File: config.mk
export PLATFORM = ihp-sg13g2
export DESIGN_NAME = mem_arbiter_flat
export DESIGN_NICKNAME = d
export VERILOG_FILES = /design/src/rtl/mem_arbiter_if.sv /design/src/rtl/mem_arbiter.sv /design/src/flat_wrapper.sv
export SDC_FILE = /design/constraint.sdc
export NUM_CORES = 1
export LEC_CHECK = 0
export ABC_AREA = 1
export ABC_CLOCK_PERIOD_IN_PS = 2400
export CAP_MARGIN = 20
export CORE_ASPECT_RATIO = 1.5
export CORE_MARGIN = 22
export CORE_UTILIZATION = 55
export DETAILED_ROUTE_END_ITERATION = 10
export DONT_BUFFER_PORTS = 1
export PLACE_DENSITY = 0.73
export SLEW_MARGIN = 30
export SYNTH_ARGS = -nofsm -noshare
export SYNTH_HDL_FRONTEND = slang
export SYNTH_SLANG_ARGS = --single-unit
File: constraint.sdc
create_clock -name clk -period 2.4 [get_ports clk]
set_input_delay 0.48 -clock clk [delete_from_list [all_inputs] [get_ports clk]]
set_output_delay 0.48 -clock clk [all_outputs]
set_load 0.1 [all_outputs]
File: src/rtl/mem_arbiter_if.sv
// Memory-side bus of mem_arbiter: one request strobe, held attributes, one response strobe.
interface mem_arbiter_if;
    logic        mem_ready;
    logic        mem_valid;
    logic        mem_instr;
    logic [31:0] mem_addr;
    logic [31:0] mem_wdata;
    logic [3:0]  mem_wstrb;
    logic [31:0] mem_rdata;

    modport master (
        output mem_ready, mem_instr, mem_addr, mem_wdata, mem_wstrb,
        input  mem_valid, mem_rdata
    );

    modport slave (
        input  mem_ready, mem_instr, mem_addr, mem_wdata, mem_wstrb,
        output mem_valid, mem_rdata
    );
endinterface

File: src/rtl/mem_arbiter.sv
// Two-port (fetch/data) arbiter onto a single-outstanding memory bus with a WAIT timeout.
// Define ROUND_ROBIN_EN for alternating priority; otherwise the data port always wins.
module mem_arbiter #(
    parameter int unsigned TIMEOUT_CYCLES = 255
) (
    input  logic                 clk,
    input  logic                 reset,
    input  logic                 f_req,
    input  logic [31:0]          f_addr,
    output logic                 f_valid,
    output logic [31:0]          f_rdata,
    input  logic                 d_req,
    input  logic [31:0]          d_addr,
    input  logic [31:0]          d_wdata,
    input  logic [3:0]           d_wstrb,
    output logic                 d_valid,
    output logic [31:0]          d_rdata,
    mem_arbiter_if.master        mem,
    output logic                 bus_error
);

    localparam logic [15:0] TimeoutLast = 16'(TIMEOUT_CYCLES - 1);

    typedef enum logic [0:0] {StIdle, StWait} state_e;

    state_e      state_q, state_d;
    logic        pend_f_q, pend_f_d, pend_d_q, pend_d_d;
    logic [31:0] f_addr_q, f_addr_d, d_addr_q, d_addr_d, d_wdata_q, d_wdata_d;
    logic [3:0]  d_wstrb_q, d_wstrb_d;
    logic [15:0] cnt_q, cnt_d;
    logic        mem_ready_q, mem_ready_d, mem_instr_q, mem_instr_d;
    logic [31:0] mem_addr_q, mem_addr_d, mem_wdata_q, mem_wdata_d;
    logic [3:0]  mem_wstrb_q, mem_wstrb_d;
    logic        f_valid_q, f_valid_d, d_valid_q, d_valid_d;
    logic [31:0] f_rdata_q, f_rdata_d, d_rdata_q, d_rdata_d;
    logic        bus_error_q, bus_error_d;
`ifdef ROUND_ROBIN_EN
    logic        rr_q, rr_d;  // 1: fetch favoured on the next contested grant
`endif
    logic        pick_data;
    logic        done;
    logic [31:0] resp;

    always_comb begin
        state_d     = state_q;
        pend_f_d    = pend_f_q;
        pend_d_d    = pend_d_q;
        f_addr_d    = f_addr_q;
        d_addr_d    = d_addr_q;
        d_wdata_d   = d_wdata_q;
        d_wstrb_d   = d_wstrb_q;
        cnt_d       = cnt_q;
        mem_ready_d = 1'b0;
        mem_instr_d = mem_instr_q;
        mem_addr_d  = mem_addr_q;
        mem_wdata_d = mem_wdata_q;
        mem_wstrb_d = mem_wstrb_q;
        f_valid_d   = 1'b0;
        d_valid_d   = 1'b0;
        f_rdata_d   = f_rdata_q;
        d_rdata_d   = d_rdata_q;
        bus_error_d = bus_error_q;
        pick_data   = 1'b0;
        done        = 1'b0;
        resp        = '0;
`ifdef ROUND_ROBIN_EN
        rr_d        = rr_q;
`endif

        // A port with a pending or in-flight request ignores further strobes.
        if (f_req && !pend_f_q) begin
            pend_f_d = 1'b1;
            f_addr_d = f_addr;
        end
        if (d_req && !pend_d_q) begin
            pend_d_d  = 1'b1;
            d_addr_d  = d_addr;
            d_wdata_d = d_wdata;
            d_wstrb_d = d_wstrb;
        end

`ifdef ROUND_ROBIN_EN
        pick_data = pend_d_d & (~pend_f_d | ~rr_q);
`else
        pick_data = pend_d_d;
`endif

        unique case (state_q)
            StIdle: begin
                if (pend_f_d || pend_d_d) begin
                    state_d     = StWait;
                    mem_ready_d = 1'b1;
                    cnt_d       = '0;
                    mem_instr_d = ~pick_data;
                    if (pick_data) begin
                        mem_addr_d  = d_addr_d;
                        mem_wdata_d = d_wdata_d;
                        mem_wstrb_d = d_wstrb_d;
                    end else begin
                        mem_addr_d  = f_addr_d;
                        mem_wdata_d = '0;
                        mem_wstrb_d = '0;
                    end
`ifdef ROUND_ROBIN_EN
                    rr_d = pick_data;
`endif
                end
            end
            StWait: begin
                if (mem.mem_valid) begin
                    done = 1'b1;
                    resp = mem.mem_rdata;
                end else if (cnt_q == TimeoutLast) begin
                    done        = 1'b1;
                    bus_error_d = 1'b1;
                end else begin
                    cnt_d = cnt_q + 16'd1;
                end
                if (done) begin
                    state_d = StIdle;
                    if (mem_instr_q) begin
                        f_valid_d = 1'b1;
                        f_rdata_d = resp;
                        pend_f_d  = 1'b0;
                    end else begin
                        d_valid_d = 1'b1;
                        d_rdata_d = resp;
                        pend_d_d  = 1'b0;
                    end
                end
            end
            default: state_d = StIdle;
        endcase
    end

    always_ff @(posedge clk or negedge reset) begin
        if (!reset) begin
            state_q     <= StIdle;
            pend_f_q    <= 1'b0;
            pend_d_q    <= 1'b0;
            f_addr_q    <= '0;
            d_addr_q    <= '0;
            d_wdata_q   <= '0;
            d_wstrb_q   <= '0;
            cnt_q       <= '0;
            mem_ready_q <= 1'b0;
            mem_instr_q <= 1'b0;
            mem_addr_q  <= '0;
            mem_wdata_q <= '0;
            mem_wstrb_q <= '0;
            f_valid_q   <= 1'b0;
            d_valid_q   <= 1'b0;
            f_rdata_q   <= '0;
            d_rdata_q   <= '0;
            bus_error_q <= 1'b0;
`ifdef ROUND_ROBIN_EN
            rr_q        <= 1'b0;
`endif
        end else begin
            state_q     <= state_d;
            pend_f_q    <= pend_f_d;
            pend_d_q    <= pend_d_d;
            f_addr_q    <= f_addr_d;
            d_addr_q    <= d_addr_d;
            d_wdata_q   <= d_wdata_d;
            d_wstrb_q   <= d_wstrb_d;
            cnt_q       <= cnt_d;
            mem_ready_q <= mem_ready_d;
            mem_instr_q <= mem_instr_d;
            mem_addr_q  <= mem_addr_d;
            mem_wdata_q <= mem_wdata_d;
            mem_wstrb_q <= mem_wstrb_d;
            f_valid_q   <= f_valid_d;
            d_valid_q   <= d_valid_d;
            f_rdata_q   <= f_rdata_d;
            d_rdata_q   <= d_rdata_d;
            bus_error_q <= bus_error_d;
`ifdef ROUND_ROBIN_EN
            rr_q        <= rr_d;
`endif
        end
    end

    assign mem.mem_ready = mem_ready_q;
    assign mem.mem_instr = mem_instr_q;
    assign mem.mem_addr  = mem_addr_q;
    assign mem.mem_wdata = mem_wdata_q;
    assign mem.mem_wstrb = mem_wstrb_q;
    assign f_valid       = f_valid_q;
    assign f_rdata       = f_rdata_q;
    assign d_valid       = d_valid_q;
    assign d_rdata       = d_rdata_q;
    assign bus_error     = bus_error_q;

endmodule

File: src/flat_wrapper.sv
// flat-port wrapper written by rule: the top's interface ports become plain ports
module mem_arbiter_flat 
#(
    parameter int unsigned TIMEOUT_CYCLES = 255
)
  (clk, reset, f_req, f_addr, f_valid, f_rdata, d_req, d_addr, d_wdata, d_wstrb, d_valid, d_rdata, bus_error, mem_mem_ready, mem_mem_instr, mem_mem_addr, mem_mem_wdata, mem_mem_wstrb, mem_mem_valid, mem_mem_rdata);
  mem_arbiter_if mem_i ();
  input  logic clk;
  input  logic reset;
  input  logic f_req;
  input  logic [31:0] f_addr;
  output logic f_valid;
  output logic [31:0] f_rdata;
  input  logic d_req;
  input  logic [31:0] d_addr;
  input  logic [31:0] d_wdata;
  input  logic [3:0] d_wstrb;
  output logic d_valid;
  output logic [31:0] d_rdata;
  output logic bus_error;
  output wire logic [$bits(mem_i.mem_ready)-1:0] mem_mem_ready;
  output wire logic [$bits(mem_i.mem_instr)-1:0] mem_mem_instr;
  output wire logic [$bits(mem_i.mem_addr)-1:0] mem_mem_addr;
  output wire logic [$bits(mem_i.mem_wdata)-1:0] mem_mem_wdata;
  output wire logic [$bits(mem_i.mem_wstrb)-1:0] mem_mem_wstrb;
  input wire logic [$bits(mem_i.mem_valid)-1:0] mem_mem_valid;
  input wire logic [$bits(mem_i.mem_rdata)-1:0] mem_mem_rdata;
  assign mem_mem_ready = mem_i.mem_ready;
  assign mem_mem_instr = mem_i.mem_instr;
  assign mem_mem_addr = mem_i.mem_addr;
  assign mem_mem_wdata = mem_i.mem_wdata;
  assign mem_mem_wstrb = mem_i.mem_wstrb;
  assign mem_i.mem_valid = mem_mem_valid;
  assign mem_i.mem_rdata = mem_mem_rdata;
  mem_arbiter #(.TIMEOUT_CYCLES(TIMEOUT_CYCLES)) u_core (.clk(clk), .reset(reset), .f_req(f_req), .f_addr(f_addr), .f_valid(f_valid), .f_rdata(f_rdata), .d_req(d_req), .d_addr(d_addr), .d_wdata(d_wdata), .d_wstrb(d_wstrb), .d_valid(d_valid), .d_rdata(d_rdata), .mem(mem_i), .bus_error(bus_error));
endmodule
# After elaboration in Yosys (flattened, before gate mapping)
# Cells that the tools add are included.
[word_totals]
register_bits = 256
in_bits = 137
out_inout_bits = 137
elab_cells = 70
[op_classes]
addsub = 1
n_eq_ne = 4
muxes = 33
bitwise_logic = 4
reduce_logical = 10
[ops]
columns = ["op", "count"]
rows = [
  ["2-to-1 mux 32 bit", 6],
  ["2-to-1 mux 16 bit", 3],
  ["case mux 16 bit (2 select lines)", 1],
  ["2-to-1 mux 1 bit", 20],
  ["adder 16 x 1 -> 16 bit (second input constant)", 1],
  ["== test 16 x 8 -> 1 bit (second input constant)", 1],
  ["AND reduction 3 bit", 4],
  ["2-to-1 mux 4 bit", 2],
  ["!= test 2 bit (second input constant)", 2],
  ["NOT 1 bit", 4],
  ["logical AND 1 bit", 2],
  ["zero test 1 bit", 2],
  ["!= test 2 x 1 -> 1 bit (second input constant)", 1],
  ["case mux 1 bit (2 select lines)", 1],
  ["AND reduction 2 bit", 1],
  ["logical OR 1 bit", 1],
]

# Longest topological paths before layout
# Gate-level depths: netlist (run 1).
[depth]
depth_word = 6
mapped_depth = 14
depth_no_buf = 11

# Worst setup path after synthesis (run 1)
# No wires, ideal clock.
[synth_path]
path_type = "input port to flip-flop"
from = "input mem_mem_valid"
to = "register u_core.mem_addr_q[10], in the netlist u_core.mem.mem_addr[10]"
setup_time_ps = 121
arrival_time_ps = 1247
t_required_ps = 2279
slack_ps = 1032
cell_stages = 8
path_cell_list = "buf_1 nand2_1 nand3_1 buf_4 nor3_2 buf_8 nand2_2 nand3_1"
[synth_rtl]
columns = ["item", "line_no", "rtl"]
rows = [
  ["from (decl)", "flat_wrapper.sv:26", "input wire logic [$bits(mem_i.mem_valid)-1:0] mem_mem_valid;"],
  ["to (signal assigned)", "mem_arbiter.sv:170", "mem_addr_q <= mem_addr_d;"],
  ["to (decl)", "mem_arbiter.sv:32", "logic [31:0] mem_addr_q, mem_addr_d, mem_wdata_q, mem_wdata_d;"],
]

# Worst setup path in the final report (run 1)
[layout_path]
from = "register u_core.state_q"
to = "register u_core.mem_wdata_q[2], in the netlist u_core.mem.mem_wdata[2]"
[layout_between]
elab_chain_len = 2
[layout_lines]
columns = ["item", "line_no", "rtl"]
rows = [
  ["from (decl)", "mem_arbiter.sv:26", "state_e state_q, state_d;"],
  ["from (signal assigned)", "mem_arbiter.sv:138", "state_q <= StIdle;"],
  ["from (signal assigned)", "mem_arbiter.sv:160", "state_q <= state_d;"],
  ["NOT 1 bit (no source line)", "-", ""],
  ["AND reduction 2 bit (no source line)", "-", ""],
  ["to (signal assigned)", "mem_arbiter.sv:171", "mem_wdata_q <= mem_wdata_d;"],
  ["to (decl)", "mem_arbiter.sv:32", ""],
]
# Every way passes these cells.
# A chain may end at the register's enable or synchronous reset.

==> impl_metrics.json, run 1 <==
{
  "layout-drive-gt1-share_pct": 8.88,
  "slew_violations": 0,
  "drtIter0Drc": 372,
  "drv_fanout": 0,
  "worstPathRequired_ps": 2550,
  "outcome": "complete, no violations",
  "die_width_um": 197,
  "taps": 0,
  "cpMaxStageDelayCell": "dfrbpq_1",
  "initial_core_util_pct": 55.7,
  "gr-total-overflow": 0,
  "finalCriticalPeriod_ps": 1700,
  "ys_types": 24,
  "vdd_ir_drop_max_uv": 9400,
  "leakagePower_nw": 997,
  "gp_congestion": 0.562,
  "grt_antenna_before_repair": 0,
  "cp_cell_sequence": "nand2b_2, nor2_1, nand3_1, nand3_1, nor2_1, buf_1, buf_1, buf_1, o21ai_1",
  "finalHoldViolations": 0,
  "start_kind": "flop",
  "arrival_ps": 1840,
  "crit_fanout": 8,
  "clockRootBuffer": "buf_8",
  "clk_pin_slew_ps": 20,
  "relSlewSlack_pct": 79.6,
  "reg2reg_slack_ps": 700,
  "clock-sinks": 256,
  "syn_area_um2": 19200,
  "worstSetupPathType": "flop to flop",
  "ios": 274,
  "fillerInstances": 1667,
  "die_h_um": 273,
  "synth_most_common_cell": "dfrbpq_1",
  "cp_common_cell": "buf_1",
  "maxCapViolations": 0,
  "cpLargestDelayFamily": "simple AND/OR/NAND/NOR gates",
  "endpoint_kind": "flop",
  "via_per_inst": 6.51,
  "fin_worst_skew_ps": 8.57,
  "cts_resized": 0,
  "hold_ws_ps": 295,
  "area_growth_pct": 8.37,
  "rsz0062_at_grt": "no",
  "final_nets": 1141,
  "syn_inst": 950,
  "pre_cts_ws_ps": 612,
  "regArea_um2": 12500,
  "power_density_nw_per_um2": 707,
  "busiest_layer": "Metal2",
  "core_area_um2": 34500,
  "placed_area_um2": 19200,
  "dpl.hpwl_um": 25800,
  "yosysSeqAreaShare_pct": 65.3,
  "postCtsSetupBuffers": 0,
  "synthTopCellsByCount": "256 x dfrbpq_1, 120 x nand2_1, 112 x inv_1, 106 x o21ai_1, 104 x nand3_1",
  "yosysTopAreaCellShare_pct": 65.3,
  "min_period_over_period_pct": 70.7,
  "grtUsagemetal4_pct": 0,
  "synthTopCellsByArea": "dfrbpq_1 65%, mux2_1 9.4%, o21ai_1 5.0%",
  "cts_made_buffers": 41,
  "ys_ff_latch": 256,
  "grt_pass1_wl_um": 51500,
  "grt_start_max_net_pins": 257,
  "antenna_left": 0,
  "die_area_um2": 53600,
  "yosys.area.top_type": "dfrbpq_1",
  "rows": 60,
  "wl_per_cell_um": 35.0,
  "setup_viol": 0,
  "grt_pass1_vias": 6777,
  "max_freq_mhz": 590,
  "remaining_drc_errors": 0,
  "use_metal3_pct": 13.7,
  "htreeDepth": 3,
  "stdcell_area_um2": 20800,
  "crit_path_max_incr_delay_ps": 270,
  "critPathBufInv": 3,
  "syn-mean-instance-area_um2": 20.2,
  "yosys_warnings": 1,
  "finalSetupTns_ps": 0,
  "syn-num-nets": 1087,
  "synthFlopType": "dfrbpq_1",
  "portBuffers": 0,
  "grtUsagemetal2_pct": 21.5,
  "setup_slack_ps": 704,
  "tritoncts": "done",
  "drt-total-wl_um": 35100,
  "utilization_pct": 60.3,
  "clock_path_buffers": 3,
  "diodes": 0,
  "grt_usage_pct": 8.56,
  "holdBufCountCts": 0,
  "hp-class": "input pin to flop",
  "worst_pin_slew_ps": 511,
  "multi_input_area_um2": 5470,
  "clock_latency_ps": 290,
  "drt_first_pass_iters": 4,
  "dr_total_vias": 6526
}
## through the flow
step | std cells | power, mW
2_1_floorplan | 950 | 11.0
3_3_place_gp | 961 | 11.4
3_5_place_dp | 961 | 11.4
4_1_cts | 1002 | 14.8
5_1_grt | 1002 | 15.2
6_report | 1002 | 14.7
## final cells by class
| class | instances | share of cell area [%] |
|---|---|---|
| multi-input cells | 523 | 26.3 |
| clock buffers | 41 | 7.99 |
| flip-flops and latches | 256 | 60.2 |
| inverters | 114 | 3.02 |
| repair buffers | 68 | 2.46 |
## final timing paths
| path | start | end | cells past startpoint |
|---|---|---|---|
| max in group asynchronous | reset | u_core.d_rdata[5] | 0 |
| worst max-delay path | u_core.state_q | u_core.mem.mem_wdata[2] | 9 |
| worst max register to register | u_core.state_q | u_core.mem.mem_wdata[2] | 9 |
| min in group asynchronous | reset | u_core.d_wdata_q[11] | 0 |
| worst min-delay path | mem_mem_valid | u_core.bus_error | 1 |
| worst min register to register | u_core.cnt_q[4] | u_core.cnt_q[4] | 2 |
## flip-flops by register name, indices dropped and copies added (netlist names)
name / flops
u_core.pend_f_q: 1
u_core.d_wstrb_q: 4
u_core.mem.mem_addr: 32
u_core.d_valid: 1
u_core.f_valid: 1
u_core.f_addr_q: 32
u_core.state_q: 1
u_core.mem.mem_wstrb: 4
u_core.pend_d_q: 1
u_core.mem.mem_ready: 1
u_core.mem.mem_wdata: 32
u_core.d_addr_q: 32
u_core.bus_error: 1
u_core.f_rdata: 32
u_core.d_rdata: 32
u_core.cnt_q: 16
u_core.mem.mem_instr: 1
u_core.d_wdata_q: 32
## power breakdown
part	total (mW)	internal, mW	switching [mW]
Clock	3.35	2.21	1.14
Combinational	1.15	0.596	0.550
Sequential	10.2	7.46	2.75
Total	14.7	10.3	4.44
## metal layers
layer / vias to the layer above / share of wire, % / wire (um)
Metal1: 3415 / - / -
Metal3: 60 / 47 / 16300
Metal4: 0 / 0.86 / 301
Metal2: 3051 / 53 / 18500
Metal5: - / 0 / 0
## logic make-up after synthesis
family,count (synthesis),synth area share [%]
AOI/OAI and AO/OA,117,5.58
buffers and inverters,171,6.22
DFF,256,65.3
muxes,100,9.45
and+or+nand+nor,306,13.5
## layout by cell type, fill, tap and decap left out, drive strengths merged, types with 10 or more instances in the layout
cell and n:
inv 114, nor3 10, nand2 150, dfrbpq 256, nor2 29, a21oi 11
o21ai 106, nand3 104, mux2 100, buf 109
Power figures use the tool's default switching activity.
==> inputs of run 2 (changes only) <==
- ABC_AREA: 1 -> 0
- ABC_CLOCK_PERIOD_IN_PS: 2400 -> 1700
- PLACE_DENSITY: 0.73 -> 0.72
- clock period: 2.4 -> 1.7 ns (I/O delays scaled with it)
==> run 2 against run 1 <==
Sequential share of layout area down 1.9 points. Critical path depth decreased by 2. Wire length increased by 9.1%. Clock power up 43%. Cell area rose by 3.3%. Highest routed layer unchanged. Global-route usage is 0.38 points higher. Largest cell class unchanged.
==> impl_metrics.json, run 2 <==
{
  "syn-mean-instance-area_um2": 20.1,
  "crit_fanout": 8,
  "syn-num-nets": 1128,
  "synthTopCellsByArea": "dfrbpq_1 63%, mux2_1 9.9%, a22oi_1 3.7%",
  "syn_inst": 991,
  "dr_wl_metal4_um": 694,
  "drt-total-wl_um": 38200,
  "multi_input_area_um2": 5930,
  "rows": 61,
  "synthMuxAreaShare_pct": 9.86,
  "r2r_cells": 7,
  "fin_worst_skew_ps": 6.85,
  "leakagePower_nw": 1050,
  "clk_pin_slew_ps": 20,
  "postCtsSetupBuffers": 0,
  "wl_metal2_um": 19400,
  "pwr-share-clk_pct": 22.2,
  "synth_compound_area_share_pct": 10.6,
  "dpl.hpwl_um": 28700,
  "rsz0062_at_grt": "no",
  "synth_comb_area_leader": "compound AO/OA/AOI/OAI gates",
  "tritoncts": "done",
  "clock-sinks": 256,
  "cts_resized": 0,
  "max_freq_mhz": 706,
  "finalSetupTns_ps": 0,
  "worstPathRequired_ps": 1860,
  "taps": 0,
  "syn_area_um2": 19900,
  "grt_pass1_wl_um": 55800,
  "yosys_warnings": 1,
  "setup_viol": 0,
  "synthSimpleGateAreaFrac_pct": 9.01,
  "yosysTopAreaCellShare_pct": 63.1,
  "portBuffers": 0,
  "relSlewSlack_pct": 80.1,
  "outcome": "complete, no violations",
  "synthTopCellsByCount": "256 x dfrbpq_1, 112 x inv_1, 108 x mux2_1, 98 x nand2_1, 79 x nor2_1",
  "area_growth_pct": 8.19,
  "initial_core_util_pct": 55.6,
  "antenna_left": 0,
  "reg2reg_from": "u_core.state_q",
  "vdd_ir_drop_max_uv": 9030,
  "cts_made_buffers": 41,
  "regArea_um2": 12500,
  "synth_most_common_cell": "dfrbpq_1",
  "start_kind": "flop",
  "fillerInstances": 1683,
  "p_comb_share_pct": 8.5,
  "placed_area_um2": 19800,
  "grt_start_max_net_pins": 257,
  "power_density_nw_per_um2": 999,
  "layout-drive-gt1-share_pct": 5.87,
  "cp-startpoint": "u_core.state_q",
  "holdBufCountCts": 0,
  "switching_share_pct": 32.0,
  "remaining_drc_errors": 0,
  "yosys.area.top_type": "dfrbpq_1",
  "worst_pin_slew_ps": 499,
  "endpoint_kind": "flop",
  "via_per_inst": 6.68,
  "die_area_um2": 55200,
  "min_period_over_period_pct": 83.3,
  "seqPwrFrac_pct": 69.3,
  "dr_wl_metal3_um": 18100,
  "setup_slack_ps": 283,
  "switchingPower_mw": 6.87,
  "final_nets": 1195,
  "r2r-end": "u_core.f_rdata[31]",
  "mostFrequentLayoutCells": "256 x dfrbpq_1, 112 x inv_1, 108 x mux2_1",
  "ys_ff_latch": 256,
  "htreeDepth": 3,
  "finalHoldViolations": 0,
  "wl_per_cell_um": 36.2,
  "drv_fanout": 0,
  "stdcell_area_um2": 21500,
  "yosys.area_share.xor_xnor_pct": 0.292,
  "ios": 274,
  "internal_power_mw": 14.6,
  "drtIter0Drc": 414,
  "diodes": 0,
  "synthFlopType": "dfrbpq_1",
  "hp-class": "input pin to async pin",
  "clockRootBuffer": "buf_8",
  "layout_commonest_cell": "dfrbpq_1",
  "grt_pass1_vias": 7229,
  "pre_cts_ws_ps": 229,
  "arrival_ps": 1580,
  "dr_total_vias": 7058,
  "grt_usage_pct": 8.94,
  "core_area_um2": 35700,
  "slew_violations": 0,
  "maxCapViolations": 0,
  "grt_antenna_before_repair": 0,
  "ys_types": 30,
  "gr-total-overflow": 0,
  "worstSetupPathType": "flop to flop",
  "die_h_um": 277,
  "gp_congestion": 0.557,
  "finalCriticalPeriod_ps": 1420,
  "yosysSeqAreaShare_pct": 63.1,
  "drt_first_pass_iters": 4,
  "die_width_um": 199,
  "clock_latency_ps": 290,
  "reg2reg_slack_ps": 280,
  "clock_path_buffers": 3
}
-- run 2: changes by cell type in the layout (fill, tap and decap cells not counted), sizes merged, moves of 8 or more --
cell   change
and2       +9
a22oi     +68
buf       +25
mux2       +8
a21oi     +59
o21ai     -36
nand2     -52
nor2      +51
nand3     -95
-- run 2: stage by stage --
| stage | utilization [%] | power [mW] | instances | hold slack [ps] |
|---|---|---|---|---|
| after detailed placement | 55.5 | 16.8 | 1015 | 311 |
| after CTS | 60.2 | 21.6 | 1056 | 166 |
| final | 60.2 | 21.5 | 1056 | 177 |
| after floorplan | - | 16.0 | 991 | 300 |
| after global routing | 60.2 | 22.1 | 1056 | 142 |
| after global placement | 55.5 | 16.7 | 1015 | 312 |
-- run 2: cell families after synthesis --
family          after synthesis
buf+inv                     181
flops                       256
compound gates              216
mux                         108
simple gates                226
xor+xnor                      4
-- run 2: critical path: stages (launching register included) --
cell	delay, ps
dfrbpq_1	240
buf_1	150
nor2b_1	140
nand4_1	110
o21ai_1	140
buf_1	200
buf_1	220
o21ai_1	100
-- run 2: how the worst max path moves through the flow --
stage	slack (ps)	cells past startpoint	to
floorplan	480	6	u_core.d_rdata[14]
global placement	230	6	u_core.mem.mem_addr[31]
detailed placement	230	6	u_core.mem.mem_addr[31]
CTS	290	7	u_core.f_rdata[31]
global route	150	7	u_core.f_rdata[31]
finish	280	7	u_core.f_rdata[31]
-- run 2: metal layers --
metal | vias to the layer above | global-route usage (%) | share of wire, %
Metal2 | 3286 | 21.7 | 51
Metal1 | 3662 | - | -
Metal4 | 0 | 0.136 | 1.8
Metal3 | 110 | 14.7 | 47
Metal5 | - | 0 | 0
-- run 2: cell type report --
class / count / area share (%)
Timing Repair Buffer: 93 / 3.58
Clock buffer: 41 / 7.73
Sequential cell: 256 / 58.3
Multi-Input combinational cell: 554 / 27.6
Inverter: 112 / 2.83
-- run 2: power groups by stage --
stage	registers (mW)	clock network (mW)	logic, mW
final	14.9	4.78	1.82
after global routing	15.1	5.01	2.04
after CTS	14.9	4.83	1.82
after detailed placement	15.0	0	1.83
after global placement	15.0	0	1.74
after floorplan	14.6	0	1.49
==> inputs of run 3 (changes only) <==
- ABC_AREA: 0 -> 1
- ABC_CLOCK_PERIOD_IN_PS: 1700 -> 1300
- PLACE_DENSITY: 0.72 -> 0.76
- clock period: 1.7 -> 1.3 ns (I/O delays scaled with it)
==> run 3 against run 2 <==
Worst setup slack got worse by 270 ps. Count of clock-buffer cells in the layout did not move. Sequential share of layout area fell by 1.1 points. Cell area rose by 2.0%. Largest cell class unchanged.
==> impl_metrics.json, run 3 (synthesis gave the netlist of run 1 again) <==
{
  "pre_cts_ws_ps": 15.4,
  "endpoint_kind": "flop",
  "grt_usage_pct": 8.94,
  "htreeDepth": 3,
  "grt_start_max_net_pins": 257,
  "power_density_nw_per_um2": 1260,
  "max_freq_mhz": 776,
  "area_growth_pct": 14.3,
  "mostFrequentLayoutCells": "253 x dfrbpq_1, 118 x nand2_1, 110 x inv_1",
  "relSlewSlack_pct": 80.8,
  "outcome": "complete, no violations",
  "via_per_inst": 6.39,
  "crit_fanout": 8,
  "rsz0062_at_grt": "yes",
  "utilization_pct": 63.6,
  "taps": 0,
  "worstPathRequired_ps": 1450,
  "finalHoldViolations": 0,
  "start_kind": "flop",
  "arrival_ps": 1440,
  "clock_path_buffers": 3,
  "dr_wl_metal3_um": 16300,
  "layout_commonest_cell": "dfrbpq_1",
  "die_area_um2": 53600,
  "top_layer": "Metal4",
  "cts_made_buffers": 41,
  "die_h_um": 273,
  "final_nets": 1213,
  "clockRootBuffer": "buf_8",
  "grt_antenna_before_repair": 0,
  "drv_fanout": 0,
  "layout-drive-gt1-share_pct": 16.9,
  "dpl.hpwl_um": 27300,
  "reg2reg_from": "u_core.cnt_q[1]",
  "grt_pass1_wl_um": 54200,
  "worst_pin_slew_ps": 481,
  "antenna_left": 0,
  "core_area_um2": 34500,
  "hold_end": "u_core.f_rdata[6]",
  "worstHoldStart": "mem_mem_rdata[6]",
  "grt_pass1_vias": 7031,
  "remaining_drc_errors": 0,
  "leakagePower_nw": 964,
  "vdd_ir_drop_max_uv": 16400,
  "drt-total-wl_um": 36800,
  "wl_per_cell_um": 34.3,
  "maxCapViolations": 0,
  "place_inst": 1021,
  "finalCriticalPeriod_ps": 1290,
  "hold_ws_ps": 82.2,
  "final_cells": 1074,
  "clock-sinks": 256,
  "drtIter0Drc": 395,
  "gr-total-overflow": 0,
  "dr_wl_metal4_um": 693,
  "cp_cell_sequence": "inv_2, nor2_2, nand2_2, nor2_2, nand3_1, buf_2, a21oi_2, buf_8, buf_16, nand3_1, o21ai_1",
  "cpMaxStageDelayCell": "dfrbpq_2",
  "drt_first_pass_iters": 4,
  "die_width_um": 197,
  "slew_violations": 0,
  "setup_slack_ps": 11.2,
  "wl_metal2_um": 19800,
  "setup_viol": 0,
  "whs_path_depth": 2,
  "crit_path_max_incr_delay_ps": 200,
  "ios": 274,
  "clock_latency_ps": 280,
  "worstSetupPathType": "flop to flop",
  "tritoncts": "done",
  "r2r-end": "u_core.f_rdata[3]",
  "rows": 60,
  "clk_pin_slew_ps": 30,
  "diodes": 0,
  "initial_core_util_pct": 55.7,
  "r2r_cells": 11,
  "fin_worst_skew_ps": 6.54,
  "gp_congestion": 0.569,
  "finalSetupTns_ps": 0,
  "min_period_over_period_pct": 99.1,
  "reg2reg_slack_ps": 10,
  "dr_total_vias": 6867,
  "hp-class": "input pin to flop",
  "portBuffers": 0
}
run 3: changes by cell type in the layout (fill, tap and decap cells not counted), moves of 36 or more:
cell,previous run,this run
a21oi_1,70,9
a22oi_1,68,0
buf_2,13,55
nand3_1,9,104
nor2_1,79,21
o21ai_1,70,106
run 3: timing repair:
action | CTS | global route
gates cloned | 0 | 0
pin swaps | 0 | 11
hold buffers | 0 | 0
endpoints found under the setup margin | 2 | 123
setup buffers | 0 | 12
resized for setup | 1 | 39
run 3: worst max path at each step:
| stage | start | to | depth (start not counted) |
|---|---|---|---|
| 2_1_floorplan | u_core.state_q | u_core.mem.mem_addr[10] | 11 |
| 3_3_place_gp | u_core.cnt_q[8] | u_core.cnt_q[15] | 11 |
| 3_5_place_dp | u_core.cnt_q[9] | u_core.f_rdata[17] | 10 |
| 4_1_cts | u_core.cnt_q[9] | u_core.f_rdata[14] | 10 |
| 5_1_grt | u_core.cnt_q[1] | u_core.f_rdata[3] | 11 |
| 6_report | u_core.cnt_q[1] | u_core.f_rdata[3] | 11 |
run 3: power breakdown:
part	total, mW	internal, mW	switching [mW]
Clock	6.18	4.08	2.10
Sequential	17.5	13.8	3.77
Combinational	3.89	1.43	2.46
Total	27.6	19.3	8.33
run 3: per-layer routing:
layer   track usage [%]  vias to the layer above
Metal1                -                     3564
Metal2             23.0                     3214
Metal3             13.9                       89
Metal4           0.0252                        0
Metal5                0                        -
run 3: final cells by class:
class                      count  area, um2
sequential                   256      12500
timing repair buffer         140       1610
clock buffer                  41       1660
multi-input combinational    523       5500
inverter                     114        631
fill                        1557      12600
run 3: worst max-delay path, delay by kind of cell, from the launching register on:
family	cells	cell delay (ps)
and+or+nand+nor	5	370
buffers and inverters	4	360
AOI/OAI and AO/OA	2	210
DFF	1	200
run 3: metrics by stage:
step | power, mW | cell area (um2)
finish | 27.6 | 22000
global route | 28.4 | 22000
CTS | 27.7 | 21600
detailed placement | 21.4 | 19900
global placement | 21.3 | 19900
floorplan | 20.3 | 19200
